==> config.mk <==
export PLATFORM = ihp-sg13g2
export DESIGN_NAME = instr_fetch_queue
export DESIGN_NICKNAME = d
export VERILOG_FILES = /design/src/rtl/instr_fetch_queue.sv
export SDC_FILE = /design/constraint.sdc
export NUM_CORES = 1
export LEC_CHECK = 0
export BUFFER_PORTS_ARGS = -buffer_cell sg13g2_buf_1
export CORE_ASPECT_RATIO = 0.9
export CORE_MARGIN = 24
export CORE_UTILIZATION = 45
export DETAILED_ROUTE_END_ITERATION = 12
export GPL_TIMING_DRIVEN = 0
export PLACE_DENSITY = 0.66
export SLEW_MARGIN = 20
export SYNTH_ARGS = -nofsm -noshare
export SYNTH_HDL_FRONTEND = slang
export SYNTH_SLANG_ARGS = --single-unit
==> constraint.sdc <==
create_clock -name clk -period 1.4 [get_ports clk]
set_clock_uncertainty 0.1 [all_clocks]
set_input_delay 0.28 -clock clk [delete_from_list [all_inputs] [get_ports clk]]
set_output_delay 0.28 -clock clk [all_outputs]
set_load 0.03 [all_outputs]
==> src/rtl/instr_fetch_queue.sv <==
// rtl/instr_fetch_queue.sv - instruction fetch queue: 1-cycle memory read, DEPTH-entry FIFO, valid/ready to decode
// Optional feature macro: IFQ_STALL_CNT_EN (adds stall_cnt output counting back-pressured fetch requests)
module instr_fetch_queue #(
  parameter int AWIDTH = 6,
  parameter int RWIDTH = 32,
  parameter int DEPTH  = 4
) (
  input  logic              clk,
  input  logic              rst_n,
  input  logic [AWIDTH-1:0] addr_in,
  input  logic              addr_valid,
  output logic              addr_ready,
  input  logic              flush,
  output logic              mem_en,
  output logic [AWIDTH-1:0] mem_addr,
  input  logic [RWIDTH-1:0] mem_rdata,
`ifdef IFQ_STALL_CNT_EN
  output logic [15:0]       stall_cnt,
`endif
  output logic              instr_valid,
  input  logic              instr_ready,
  output logic [RWIDTH-1:0] instr,
  output logic [AWIDTH-1:0] instr_addr
);

  localparam int PW = $clog2(DEPTH);
  localparam int CW = PW + 1;

  logic [PW-1:0]     wr_ptr;
  logic [PW-1:0]     rd_ptr;
  logic [CW-1:0]     count;
  logic              inflight;
  logic [AWIDTH-1:0] inflight_addr;
  logic [RWIDTH-1:0] data_mem [DEPTH];
  logic [AWIDTH-1:0] addr_mem [DEPTH];
  logic [RWIDTH-1:0] last_instr;
  logic [AWIDTH-1:0] last_addr;
  logic [CW:0]       credit_used;
  logic              accept;
  logic              push;
  logic              pop;

  // Queued entries plus the read still in flight must leave room, so a returning word always has a slot.
  assign credit_used = {1'b0, count} + {{CW{1'b0}}, inflight};
  assign addr_ready  = !flush && (credit_used < (CW+1)'(DEPTH));
  assign accept      = addr_valid && addr_ready;
  assign mem_en      = accept;
  assign mem_addr    = addr_in;

  // A flush drops the word returning this cycle and ignores any pop, since the queue is cleared anyway.
  assign push        = inflight && !flush;
  assign instr_valid = (count != '0);
  assign pop         = instr_valid && instr_ready && !flush;

  // When empty the outputs keep the last head seen, so decode never sees stale slot contents or X.
  assign instr       = instr_valid ? data_mem[rd_ptr] : last_instr;
  assign instr_addr  = instr_valid ? addr_mem[rd_ptr] : last_addr;

  // Track the single outstanding memory read and the address it was issued for.
  always_ff @(posedge clk or negedge rst_n) begin
    if (!rst_n) begin
      inflight      <= 1'b0;
      inflight_addr <= '0;
    end else begin
      inflight      <= accept;
      inflight_addr <= addr_in;
    end
  end

  // Queue pointers and occupancy; push and pop in the same cycle leave count unchanged.
  always_ff @(posedge clk or negedge rst_n) begin
    if (!rst_n) begin
      wr_ptr <= '0;
      rd_ptr <= '0;
      count  <= '0;
    end else if (flush) begin
      wr_ptr <= '0;
      rd_ptr <= '0;
      count  <= '0;
    end else begin
      wr_ptr <= wr_ptr + PW'(push);
      rd_ptr <= rd_ptr + PW'(pop);
      count  <= count + CW'(push) - CW'(pop);
    end
  end

  // Entry storage: returning word is written at the tail together with its fetch address.
  always_ff @(posedge clk) begin
    if (push) begin
      data_mem[wr_ptr] <= mem_rdata;
      addr_mem[wr_ptr] <= inflight_addr;
    end
  end

  // Remember the current head every cycle the queue is non-empty, to present it once the queue drains.
  always_ff @(posedge clk or negedge rst_n) begin
    if (!rst_n) begin
      last_instr <= '0;
      last_addr  <= '0;
    end else if (instr_valid) begin
      last_instr <= data_mem[rd_ptr];
      last_addr  <= addr_mem[rd_ptr];
    end
  end

`ifdef IFQ_STALL_CNT_EN
  // Count cycles where the PC block wanted to fetch but had no credit; saturating, cleared on redirect.
  always_ff @(posedge clk or negedge rst_n) begin
    if (!rst_n) begin
      stall_cnt <= '0;
    end else if (flush) begin
      stall_cnt <= '0;
    end else if (addr_valid && !addr_ready && (stall_cnt != 16'hFFFF)) begin
      stall_cnt <= stall_cnt + 16'd1;
    end
  end
`endif

endmodule

# --- After elaboration in Yosys (flattened, before gate mapping) ---
# Memory sizes are Yosys's and may differ from the RTL's.
# Index checks and enable logic that the tools add are counted.
op_classes:
  n_addsub: 5
  magnitude_cmp: 1
  mux: 7
  n_reduce_logical: 7
op_table:
  columns: ["operator", "count"]
  rows:
  - ["32-bit 2-to-1 mux", 1]
  - ["6-bit 2-to-1 mux", 1]
  - ["1-bit logical AND", 5]
  - ["2-bit by 1-bit adder with 2-bit output", 2]
  - ["3-bit by 1-bit adder with 4-bit output", 1]
  - ["4-bit by 3-bit less-than comparator with 1-bit output, second input constant", 1]
  - ["2-bit 2-to-1 mux", 2]
  - ["3-bit by 1-bit adder with 3-bit output", 1]
  - ["3-bit 2-to-1 mux", 1]
  - ["3-bit nonzero test", 1]
  - ["3-bit by 1-bit subtractor with 3-bit output", 1]
  - ["1-bit 2-to-1 mux", 2]
  - ["1-bit logical NOT", 1]
totals:
  ff_bits: 52
  ramBits: 152
  input_bits: 43
  elab_cells: 29
  n_memories: 2
mem_list:
  columns: ["memory", "words", "width", "rd", "rd_clocked_by_memory_dff", "write_ports", "line", "rtl"]
  rows:
  - ["data_mem", 4, 32, 1, 0, 1, "34", "logic [RWIDTH-1:0] data_mem [DEPTH];"]
  - ["addr_mem", 4, 6, 1, 0, 1, "35", "logic [AWIDTH-1:0] addr_mem [DEPTH];"]

# --- Logic depth before layout (Yosys ltp) ---
# Gate-level depths: netlist of run 1.
logic_depth:
  word_depth: 5
  mapped_depth: 6
  mapped_depth_nobuf: 4

# --- Least setup slack after synthesis of run 1 ---
# OpenSTA, ideal clock, no wires.
synth_timing:
  path_type: "register to output"
  startpoint: "register rd_ptr[0]"
  endpoint: "output instr[18]"
  arrival_ns: 0.912
  required_ns: 1.020
  slack_ns: 0.108
  stages_incl_launch_ff: 5
  path_cell_list: "dfrbpq_1 -> buf_2 -> buf_2 -> mux4_1 -> mux2_1"
synth_between:
  elab_chain_len: 2
synth_rtl:
  columns: ["element", "line", "rtl"]
  rows:
  - ["from (decl)", "30", "logic [PW-1:0] rd_ptr;"]
  - ["from (signal assigned)", "82", "rd_ptr <= rd_ptr + PW'(pop);"]
  - ["memory read 4 x 32 bit", null, null]
  - ["32-bit 2-to-1 mux", null, null]
  - ["to (decl)", "22", "output logic [RWIDTH-1:0] instr,"]
# No other way between the ends.

# --- Worst setup path after layout of run 1 ---
layout_timing:
  startpoint: "register count[0]"
  endpoint: "output instr[22]"
layout_between:
  elab_chain_len: 2
layout_rtl:
  columns: ["element", "line", "rtl"]
  rows:
  - ["from (decl)", "31", "logic [CW-1:0] count;"]
  - ["from (signal assigned)", "83", "count <= count + CW'(push) - CW'(pop);"]
  - ["3-bit nonzero test", "52", "assign instr_valid = (count != '0);"]
  - ["32-bit 2-to-1 mux", null, null]
# No other way between the ends.

==> metrics.csv, run 1 <==
stage;metric;value;unit
placement;IO Port Bufs;87;
detailed_routing;Initial DRT Pass Iterations;4;
setup_path;crit-path max cell delay;0.18;ns
sta;PnR worst setup slack;-0.249;ns
floorplan;Tap Count;0;
placement;Placed Cells;795;
pwr;Gate power share;23.2;%
cts;htree depth;2;
layout;final cell count without fillers;883;
detailed_routing;drt drc;0;
setup_path;critical path's slowest cell;dfrbpq_2;
grt;Metal2 Use GR;16.7;%
cts;maximum buffer depth of the clock tree;3;
setup_path;CP dominant cell by count;buf_16;
min_path;Hold Path Sink;inflight;
setup_path;worst reg2reg startpoint;inflight;
floorplan;DIE AREA;56100;sq um
sta;Final Setup Violations;40;
detailed_routing;DRT Wirelength;28.9;mm
grt;GRT Max-Usage Layer;Metal2;
sta;worst hold slack;0.0476;ns
yosys;Mean Syn Cell Area;31.0;sq um
pwr;worst vdd ir;11.1;mV
setup_path;worst reg-to-reg path cell count;10;
layout;number of fill cells;1552;
cts;CTS tree;done;
cts;root buffer selected by CTS;buf_8;
sta;Tcrit/Tclk final;118;%
status;failing checks;setup timing;
sta;total negative setup slack;-8.04;ns
pwr;Net Switching;3.73;mW
sta;Tmin final;1.65;ns
setup_path;CP Class;reg2out;
pwr;pwr dens;893;nW/um^2
yosys;Ys Warns;1;
grt;vias in the first global route;5668;
min_path;hold path depth;2;
layout;NumNets Final;925;
cts;clock-pin slew on the worst setup and hold paths;0.03;ns
floorplan;Starting Density;46.5;%
layout;Layout area overhead;35.1;%
grt;first-pass GRT wire length;43.2;mm
min_path;Hold Crit Class;in2reg;
sta;max frequency;606;MHz
pwr;Clock Power Share;24.8;%
detailed_routing;ANT nets after route;0;
sta;unrepaired setup endpoints after global routing;true;
pwr;P_leak;1020;nW
cts;Worst-Skew Late Latency;0.30;ns
placement;GP Congestion;0.506;
setup_path;type of element launching the critical path;flip-flop;
yosys;Mapped Area;16100;sq um
pwr;Net Sw Frac;19.3;%
floorplan;Die Wd;247;um
sta;max-fanout violation count;0;
cts;Sink Count;204;
detailed_routing;1st-iter DRT viols;139;
floorplan;FP Rows;46;
sta;Slew Viols, Final;0;
setup_path;Req. time, crit path;1.02;ns
setup_path;Critical Path End Type;output pin;
min_path;min-delay src;addr_valid;
cts;CTS Buf Count;31;
grt;grt Metal4 use;0;%
placement;Detailed Place HPWL;21.4;mm
floorplan;I/O pin cnt;90;
setup_path;worst r2r dst;data_mem[1][29];
grt;total gr overflow;0;
detailed_routing;wire per inst;32.7;um
sta;Slew @ Worst Pin;0.290;ns
sta;Final Hold Viols;0;
layout;multi-input logic area;5320;sq um
detailed_routing;via count;4987;
layout;# diodes;0;
setup_path;crit-path max FO;8;
grt;Metal3 Track Usage GR;10.6;%
pwr;Internal Power;15.6;mW
grt;initial antenna violation count;0;
status;outcome;complete, but fails checks;
pwr;register share of total power;52.0;%
yosys;Cells after Synth;517;
yosys;Seq cells post-synth;204;
setup_path;reg-to-reg setup timing slack;0.06;ns
layout;Sequential Area;10000;sq um
detailed_routing;vias per std cell;5.65;
grt;largest net degree at the start of global routing;9;
yosys;post-synthesis sequential area ratio;62.3;%
sta;slew margin rel.;88.5;%
floorplan;Core Area;34600;sq um
setup_path;crit path cell chain;or3_1 > buf_8 > buf_16 > buf_16 > buf_16 > buf_16 > mux2_1 > buf_8;
layout;share of cells above drive strength 1;18.5;%
placement;pre-CTS WS;-0.731;ns
layout;Util after Layout;62.8;%
yosys;Cell variety after synth;26;
floorplan;die height;227;um
setup_path;WP data arrival;1.27;ns
grt;Tot GR Track Use;6.68;%
run;Max Cap Viol;0;
==> critical path, delay by kind of cell, from the launching register on <==
family                 cells  cell delay (ns)
buffers and inverters      6             0.48
DFF                        1             0.18
and+or+nand+nor            1             0.16
muxes                      1             0.16
==> power by group through the flow <==
stage / logic, mW / clock network (mW) / registers [mW]
4_1_cts: 4.41 / 4.85 / 10.1
5_1_grt: 4.78 / 5.04 / 10.2
3_3_place_gp: 2.88 / 0 / 10.1
6_report: 4.50 / 4.81 / 10.1
2_1_floorplan: 2.20 / 0 / 9.98
3_5_place_dp: 2.97 / 0 / 10.1
==> synthesized netlist by cell type <==
master	number	area, sq um
nand3_1	2	18.1
a21o_1	1	12.7
nor3_1	3	27.2
dfrbpq_1	204	9990
a21oi_1	1	9.07
inv_1	2	10.9
mux4_1	38	1450
buf_4	9	131
nor2_1	7	50.8
nand2_1	3	21.8
buf_8	12	283
xnor2_1	4	58.1
or3_1	1	12.7
tiehi	1	7.26
nor2_2	2	21.8
mux2_1	190	3450
buf_2	8	72.6
buf_16	4	181
xor2_1	2	29.0
a221oi_1	1	14.5
nor3_2	2	32.7
nand2b_1	3	27.2
and2_1	5	45.4
buf_1	9	65.3
o21ai_1	2	18.1
nand3b_1	1	12.7
==> routing by layer <==
metal / share of wire [%] / routed length [um] / vias up
Metal3: 43 / 12400 / 28
Metal4: 0.50 / 144 / 0
Metal1: - / - / 2687
Metal2: 57 / 16400 / 2272
Metal5: 0 / 0 / -
==> worst max-delay path by stage <==
stage          startpoint              end  slack, ns  cells past startpoint
2_1_floorplan   rd_ptr[0]        instr[18]       0.11                      4
3_3_place_gp        rst_n   last_instr[12]      -0.72                      1
3_5_place_dp        flush  data_mem[3][20]      -0.73                      9
4_1_cts          count[2]        instr[21]      -0.29                      8
5_1_grt          count[1]        instr[22]      -0.32                      8
6_report         count[0]        instr[22]      -0.25                      8
==> cells in the final DEF (no fill, tap or decap) <==
master and instances:
dfrbpq_1 198, mux2_1 184, tiehi 152, buf_1 104
buf_8 68, buf_16 55, mux4_1 38, buf_4 12
buf_2 10, nor2_1 7, dlygate4sd3_1 7, mux2_2 6
dfrbpq_2 6, and2_1 5, xnor2_1 4, nand2_1 3
nor3_1 3, xor2_1 2, nand2b_1 2, o21ai_1 2
nand3_1 2, inv_1 2, nor3_2 2, nor2_2 2
or3_1 1, a21o_1 1, a21oi_1 1, a221oi_1 1
nand2b_2 1, nand3b_1 1, inv_4 1
==> cell type report <==
type	instances	area share [%]
Clock inverter	1	0.0502
Timing Repair Buffer	185	13.8
Tie cell	152	5.09
Clock buffer	33	6.40
Sequential cell	204	46.1
Buffer	38	3.97
Inverter	2	0.0502
Multi-Input combinational cell	268	24.5
==> state kept, by name, indices dropped and copies added, names as in the netlist <==
signal / cells
rd_ptr: 2
addr_mem: 24
data_mem: 128
wr_ptr: 2
count: 3
last_addr: 6
inflight_addr: 6
last_instr: 32
inflight: 1
==> through the flow <==
step                power [mW]  cell area, sq um
floorplan                 12.2             17100
global placement          13.0             17800
detailed placement        13.1             18100
CTS                       19.3             21400
global route              20.0             21700
finish                    19.4             21700
==> logic make-up (layout without fill, tap and decap cells) <==
group	after synthesis	in the layout	synth area share (%)
muxes	228	228	30.5
DFF	204	204	62.3
buffers and inverters	44	259	4.63
and+or+nand+nor	29	29	1.68
xor gates and xnor gates	6	6	0.543
AOI/OAI and AO/OA	5	5	0.339
other	1	152	0.0452
==> what timing repair did <==
| action | in CTS | in global routing |
|---|---|---|
| cloned | 0 | 0 |
| resized for setup | 233 | 27 |
| setup buffers | 38 | 14 |
| hold buffers | 7 | 0 |
| endpoints found under the setup margin | 209 | 142 |
| endpoints found under the hold margin | 7 | 0 |
| pin swaps | 6 | 6 |
Power figures use the tool's default switching activity.
==> run 2, diff against run 1 <==
CTS_BUF_LIST = sg13g2_buf_8   (was not set)
PLACE_DENSITY = 0.68   (was 0.66)
clock period = 1.35 ns   (was 1.4 ns; I/O delays follow)
==> run 2 against run 1 <==
  * The run still ends with setup timing unresolved
  * Largest power group unchanged
  * Combinational power grew 3%
  * Die area is the same
  * Highest routed layer unchanged
  * Sequential power is essentially flat
  * Largest cell class unchanged
  * Flip-flop and latch count is the same
  * Critical path type unchanged
==> metrics.csv, run 2 (synthesized netlist as in run 1, its figures left out) <==
stage;metric;value;unit;change
setup_path;Setup crit end;instr[6];;
grt;first-pass GRT wire length;43.6;mm;+1.0%
sta;unrepaired setup endpoints after global routing;true;;
sta;Final Setup Violations;67;;+68%
detailed_routing;Initial DRT Pass Iterations;4;;unchanged
pwr;total power;18.3;mW;-5.4%
floorplan;Tap Count;0;;unchanged
status;outcome;complete, but fails checks;;
cts;Sink Count;204;;unchanged
layout;# diodes;0;;unchanged
pwr;worst vdd ir;12.0;mV;+8.2%
layout;most common cell after layout, fill and taps aside;dfrbpq_1;;
pwr;pwr dens;874;nW/um^2;-2.1%
cts;Worst-Skew Late Latency;0.27;ns;-0.03 ns
detailed_routing;DRT Wirelength;29.7;mm;+2.9%
layout;share of cells above drive strength 1;18.4;%;-0.092 points
grt;vias in the first global route;5675;;+0.12%
sta;PnR worst setup slack;-0.278;ns;-0.0288 ns
detailed_routing;ANT nets after route;0;;unchanged
setup_path;type of element launching the critical path;flip-flop;;
pwr;P_leak;1050;nW;+3.2%
setup_path;crit-path max FO;3;;-5
sta;Slew @ Worst Pin;0.299;ns;+0.00963 ns
setup_path;worst reg2reg startpoint;count[2];;
cts;clock-pin slew on the worst setup and hold paths;0.03;ns;about the same
detailed_routing;Metal4 wire len;151;um;+4.9%
setup_path;worst reg-to-reg path cell count;14;;+4
detailed_routing;1st-iter DRT viols;157;;+13%
layout;post-route cell area;21000;sq um;-3.3%
grt;Tot GR Track Use;6.86;%;+0.18 points
layout;Largest register FFs;128;;unchanged
floorplan;Die Wd;247;um;unchanged
setup_path;worst r2r dst;last_instr[7];;
setup_path;Req. time, crit path;0.98;ns;-0.04 ns
floorplan;FP Rows;46;;unchanged
setup_path;WP data arrival;1.26;ns;about the same
cts;htree depth;2;;unchanged
sta;Slew Viols, Final;0;;unchanged
sta;Tmin final;1.63;ns;
detailed_routing;Metal3 WL;12.6;mm;+2.3%
floorplan;DIE AREA;56100;sq um;unchanged
setup_path;Critical Path End Type;output pin;;
placement;Placed Cells;795;;unchanged
layout;largest reg by FF count;data_mem;;
setup_path;critical path's slowest cell;dfrbpq_2;;
min_path;Hold Crit Class;in2reg;;
floorplan;I/O pin cnt;90;;unchanged
placement;IO Port Bufs;87;;unchanged
grt;total gr overflow;0;;unchanged
detailed_routing;wire per inst;33.7;um;+3.0%
status;failing checks;setup timing;;
placement;GP Congestion;0.513;;+1.4%
cts;CTS tree;done;;
sta;Tcrit/Tclk final;121;%;
placement;Placed Area;18100;sq um;unchanged
floorplan;die height;227;um;unchanged
detailed_routing;via count;5037;;+1.0%
setup_path;reg-to-reg setup timing slack;-0.26;ns;-0.32 ns
run;Max Cap Viol;0;;unchanged
layout;final cell count without fillers;882;;-0.11%
floorplan;Core Area;34600;sq um;unchanged
placement;Detailed Place HPWL;21.5;mm;+0.90%
layout;top flop regs;data_mem (128), last_instr (32), addr_mem (24);;
sta;total negative setup slack;-9.92;ns;-1.87 ns
cts;CTS Buf Count;31;;unchanged
sta;max frequency;614;MHz;
cts;root buffer selected by CTS;buf_8;;
setup_path;CP Class;reg2out;;
layout;Layout area overhead;30.7;%;
layout;most frequent cells in the layout;dfrbpq_1 (199), mux2_1 (186), tiehi (152);;
sta;max-fanout violation count;0;;unchanged
setup_path;crit-path max cell delay;0.19;ns;about the same
layout;NumNets Final;924;;-0.11%
detailed_routing;drt drc;0;;unchanged
layout;number of fill cells;1562;;+0.64%
grt;largest net degree at the start of global routing;9;;unchanged
detailed_routing;Metal2 wire length;16.9;mm;+3.3%
placement;pre-CTS WS;-0.788;ns;-0.0569 ns
setup_path;Setup crit start;count[2];;
setup_path;CP dominant cell by count;buf_16;;
sta;slew margin rel.;88.1;%;-0.38 points
detailed_routing;vias per std cell;5.71;;+1.1%
setup_path;crit path cell chain;or3_1 > buf_8 > buf_16 > buf_16 > buf_1 > mux2_1 > buf_4;;
grt;initial antenna violation count;0;;unchanged
floorplan;Starting Density;46.5;%;unchanged
sta;Final Hold Viols;0;;unchanged
cts;maximum buffer depth of the clock tree;3;;unchanged
[run 2: routing by layer]
metal | share of wire [%] | track usage (%)
Metal2 | 57 | 17.4
Metal3 | 43 | 10.8
Metal4 | 0.51 | 0
Metal5 | 0 | 0
[run 2: worst min path at each step]
stage                     depth (start not counted)  slack [ns]           start               end
after floorplan                                   1        0.20  addr_mem[1][0]    addr_mem[1][0]
after global placement                            1        0.21  last_instr[20]    last_instr[20]
after detailed placement                          1        0.21    last_addr[4]      last_addr[4]
after CTS                                         1       0.005      addr_in[5]  inflight_addr[5]
after global routing                              2        0.06      addr_valid          inflight
final                                             2        0.09      addr_valid          inflight
[run 2: layout make-up]
cell class | count | area (sq um) | area share [%]
Clock inverter | 1 | 10.9 | 0.0519
Inverter | 2 | 10.9 | 0.0519
Multi-Input combinational cell | 268 | 5320 | 25.4
Timing Repair Buffer | 185 | 2830 | 13.5
Tie cell | 152 | 1100 | 5.26
Clock buffer | 33 | 778 | 3.71
Sequential cell | 204 | 10000 | 47.7
Buffer | 37 | 914 | 4.36
[run 2: through the flow]
step	utilization [%]	hold WS (ns)
after floorplan	-	0.198
after global placement	51.5	0.208
after detailed placement	52.3	0.209
after CTS	59.8	0.00460
after global routing	60.7	0.0627
final	60.7	0.0891
[run 2: what timing repair did]
action / CTS / global route
pin swaps: 7 / 5
hold endpoints to repair: 5 / 2
hold buffers: 5 / 2
gates resized for setup: 233 / 23
endpoints found under the setup margin: 209 / 134
setup buffers: 31 / 20
[run 2: worst max-delay path: cells and delay by family, from the launching register on]
family	cells	cell delay, ns
flops	1	0.19
mux	1	0.17
buf+inv	5	0.47
simple gates	1	0.16
[run 2: power by group]
part	switching [mW]	internal, mW	total (mW)
Sequential	0.376	10.0	10.4
Clock	1.47	1.81	3.28
Combinational	1.81	2.83	4.63
Total	3.66	14.7	18.3
==> run 3, diff against run 2 <==
ABC_AREA = 1   (was not set)
==> run 3 against run 2 <==
  * The run still ends with setup timing unresolved
  * Maximum frequency down 5.5%
  * Core utilization is 0.18 points higher
  * First-iteration DRC count increased by 97%
  * Flip-flop and latch count unchanged
  * Non-clock buffer count is 68 higher
  * Setup slack got worse by 0.094 ns
  * Routed wire length is 23% higher
  * Via count increased by 46%
  * Final cell count is 51% higher
  * Combinational power rose by 78%
  * Total power increased by 25%
  * Critical endpoint is now instr[15]
==> metrics.csv, run 3 <==
stage;metric;value;unit;change
detailed_routing;wire per inst;27.3;um;-19%
cts;Worst-Skew Late Latency;0.28;ns;about the same
yosys;Seq cells post-synth;204;;unchanged
sta;Slew Viols, Final;0;;unchanged
pwr;register share of total power;49.6;%;-7.2 points
pwr;pwr dens;1060;nW/um^2;+21%
sta;Final Setup Violations;41;;-39%
pwr;worst vdd ir;24.2;mV;+100%
floorplan;die height;228;um;+0.52%
run;Max Cap Viol;0;;unchanged
sta;Tmin final;1.72;ns;+0.0940 ns
cts;maximum buffer depth of the clock tree;3;;unchanged
layout;Layout area overhead;33.1;%;
yosys;Cells after Synth;929;;+80%
grt;Tot GR Track Use;8.32;%;+1.5 points
cts;CTS Buf Count;31;;unchanged
grt;total gr overflow;0;;unchanged
detailed_routing;1st-iter DRT viols;309;;+97%
layout;Util after Layout;60.9;%;+0.18 points
setup_path;WP data arrival;1.35;ns;+0.09 ns
pwr;P_leak;1020;nW;-2.6%
pwr;Clock Power Share;14.5;%;-3.4 points
layout;most common cell after layout, fill and taps aside;o21ai_1;;
setup_path;crit-path max FO;8;;+5
floorplan;Die Wd;248;um;+0.53%
floorplan;Tap Count;0;;unchanged
cts;Sink Count;204;;unchanged
detailed_routing;Metal3 WL;15.9;mm;+26%
yosys;Synth area leader;dfrbpq_1;;
layout;top flop regs;data_mem (128), last_instr (32), addr_mem (24);;
status;failing checks;setup timing;;
yosys;Mapped Area;16300;sq um;+1.3%
floorplan;I/O pin cnt;90;;unchanged
sta;max-fanout violation count;0;;unchanged
yosys;post-synthesis sequential area ratio;61.4;%;-0.81 points
setup_path;cell family with most CP delay;buffers and inverters;;
layout;Largest register FFs;128;;unchanged
yosys;top cells by count, synth;o21ai_1 (269), dfrbpq_1 (204), nand2_1 (161), inv_1 (81), buf_1 (42);;
cts;root buffer selected by CTS;buf_8;;
setup_path;critical path's slowest cell;dfrbpq_2;;
setup_path;Worst Path Buf+Inv;6;;+1
cts;clock-pin slew on the worst setup and hold paths;0.03;ns;about the same
pwr;Internal Power;17.1;mW;+17%
layout;most frequent cells in the layout;o21ai_1 (269), dfrbpq_1 (198), nand2_1 (160);;
detailed_routing;Initial DRT Pass Iterations;4;;unchanged
setup_path;CP dominant cell by count;buf_16;;
floorplan;DIE AREA;56700;sq um;+1.1%
layout;multi-input logic area;5260;sq um;-1.1%
layout;final cell count without fillers;1333;;+51%
placement;Placed Cells;1237;;+56%
detailed_routing;Metal2 wire length;19.7;mm;+17%
pwr;Net Sw Frac;25.3;%;+5.4 points
layout;largest reg by FF count;data_mem;;
layout;# diodes;0;;unchanged
placement;GP Congestion;0.506;;-1.4%
pwr;Gate power share;35.9;%;+11 points
min_path;Hold Crit Class;in2reg;;
detailed_routing;ANT nets after route;0;;unchanged
placement;IO Port Bufs;88;;+1.1%
floorplan;Starting Density;45.7;%;-0.72 points
cts;htree depth;2;;unchanged
yosys;Mean Syn Cell Area;17.5;sq um;-44%
floorplan;Core Area;35600;sq um;+2.9%
grt;initial antenna violation count;0;;unchanged
sta;worst hold slack;0.0253;ns;-0.0638 ns
detailed_routing;drt drc;0;;unchanged
grt;largest net degree at the start of global routing;9;;unchanged
floorplan;FP Rows;47;;+2.2%
yosys;prevailing post-synth register cell;dfrbpq_1;;
setup_path;crit path cell chain;inv_4 > buf_8 > buf_16 > buf_16 > buf_16 > o21ai_1 > o21ai_1 > mux2_1 > buf_8;;
sta;PnR worst setup slack;-0.372;ns;-0.0940 ns
cts;CTS tree;done;;
sta;Slew @ Worst Pin;0.282;ns;-0.0174 ns
setup_path;crit-path max cell delay;0.22;ns;+0.03 ns
grt;first-pass GRT wire length;54.4;mm;+25%
layout;Sequential Area;10000;sq um;about the same
setup_path;CP Class;reg2out;;
detailed_routing;via count;7353;;+46%
pwr;Net Switching;5.81;mW;+59%
pwr;total power;22.9;mW;+25%
detailed_routing;vias per std cell;5.52;;-3.4%
yosys;most frequent cell after synthesis;o21ai_1;;
setup_path;Req. time, crit path;0.98;ns;about the same
sta;slew margin rel.;88.8;%;+0.69 points
sta;max frequency;581;MHz;-5.5%
yosys;Synth top area share;61.4;%;-0.81 points
layout;number of fill cells;1824;;+17%
layout;NumNets Final;1375;;+49%
sta;unrepaired setup endpoints after global routing;true;;
detailed_routing;DRT Wirelength;36.4;mm;+23%
placement;Detailed Place HPWL;26.6;mm;+23%
status;outcome;complete, but fails checks;;
sta;Tcrit/Tclk final;128;%;+7.0 points
layout;share of cells above drive strength 1;16.0;%;-2.4 points
setup_path;Critical Path End Type;output pin;;
yosys;top post-synthesis cells by area;dfrbpq_1 (61%), o21ai_1 (15%), nand2_1 (7.2%);;
yosys;Cell variety after synth;26;;unchanged
yosys;Ys Warns;1;;unchanged
setup_path;type of element launching the critical path;flip-flop;;
detailed_routing;Metal4 wire len;756;um;+400%
sta;Final Hold Viols;0;;unchanged
grt;vias in the first global route;7655;;+35%
## run 3: cells by family after synthesis
| group | synth area share (%) |
|---|---|
| buffers and inverters | 6.66 |
| and+or+nand+nor | 10.1 |
| xor gates and xnor gates | 0.178 |
| DFF | 61.4 |
| AOI/OAI and AO/OA | 17.3 |
| muxes | 4.24 |
| other | 0.0446 |
## run 3: routing by layer
metal / vias to the layer above / GRT usage, % / share of wire (%)
Metal3: 111 / 13.4 / 44
Metal5: - / 0.00609 / 0
Metal2: 3352 / 20.6 / 54
Metal1: 3890 / - / -
Metal4: 0 / 0.146 / 2.1
## run 3: cell type report
cell class	instances	area share, %
Buffer	68	4.42
Clock buffer	33	3.60
Clock inverter	1	0.0503
Inverter	84	2.23
Multi-Input combinational cell	569	24.3
Sequential cell	204	46.2
Tie cell	152	5.10
Timing Repair Buffer	222	14.1
## run 3: path summary, 6_finish.rpt
check / startpoint / end / slack [ns] / cells past startpoint
max: rd_ptr[0] / instr[15] / -0.37 / 9
min: flush / count[0] / 0.03 / 2
max reg2reg: rd_ptr[0] / last_instr[31] / -0.24 / 16
min reg2reg: addr_mem[0][0] / addr_mem[0][0] / 0.19 / 2
max in group asynchronous: rst_n / rd_ptr[1] / 0.19 / 4
min in group asynchronous: rst_n / last_instr[24] / 0.34 / 2
## run 3: stage by stage
step / TNS, ns / instance area, sq um / setup slack (ns)
floorplan: 0 / 17400 / 0.0187
global placement: -45.31 / 18000 / -0.714
detailed placement: -61.38 / 18500 / -0.723
CTS: -12.04 / 21000 / -0.365
global route: -16.48 / 21600 / -0.475
finish: -12.27 / 21600 / -0.372
## run 3: power groups by stage
stage | Sequential [mW] | Combinational [mW] | Clock (mW)
after floorplan | 11.3 | 3.70 | 0
after global placement | 11.4 | 5.01 | 0
after detailed placement | 11.4 | 5.30 | 0
after CTS | 11.4 | 7.55 | 3.35
after global routing | 11.5 | 8.87 | 3.57
final | 11.4 | 8.23 | 3.33
## run 3: repair_timing
item / CTS / global route
hold buffers: 6 / 0
setup buffers: 26 / 35
endpoints found under the hold margin: 6 / 0
pin swaps: 35 / 21
resized for setup: 267 / 50
endpoints found under the setup margin: 205 / 124
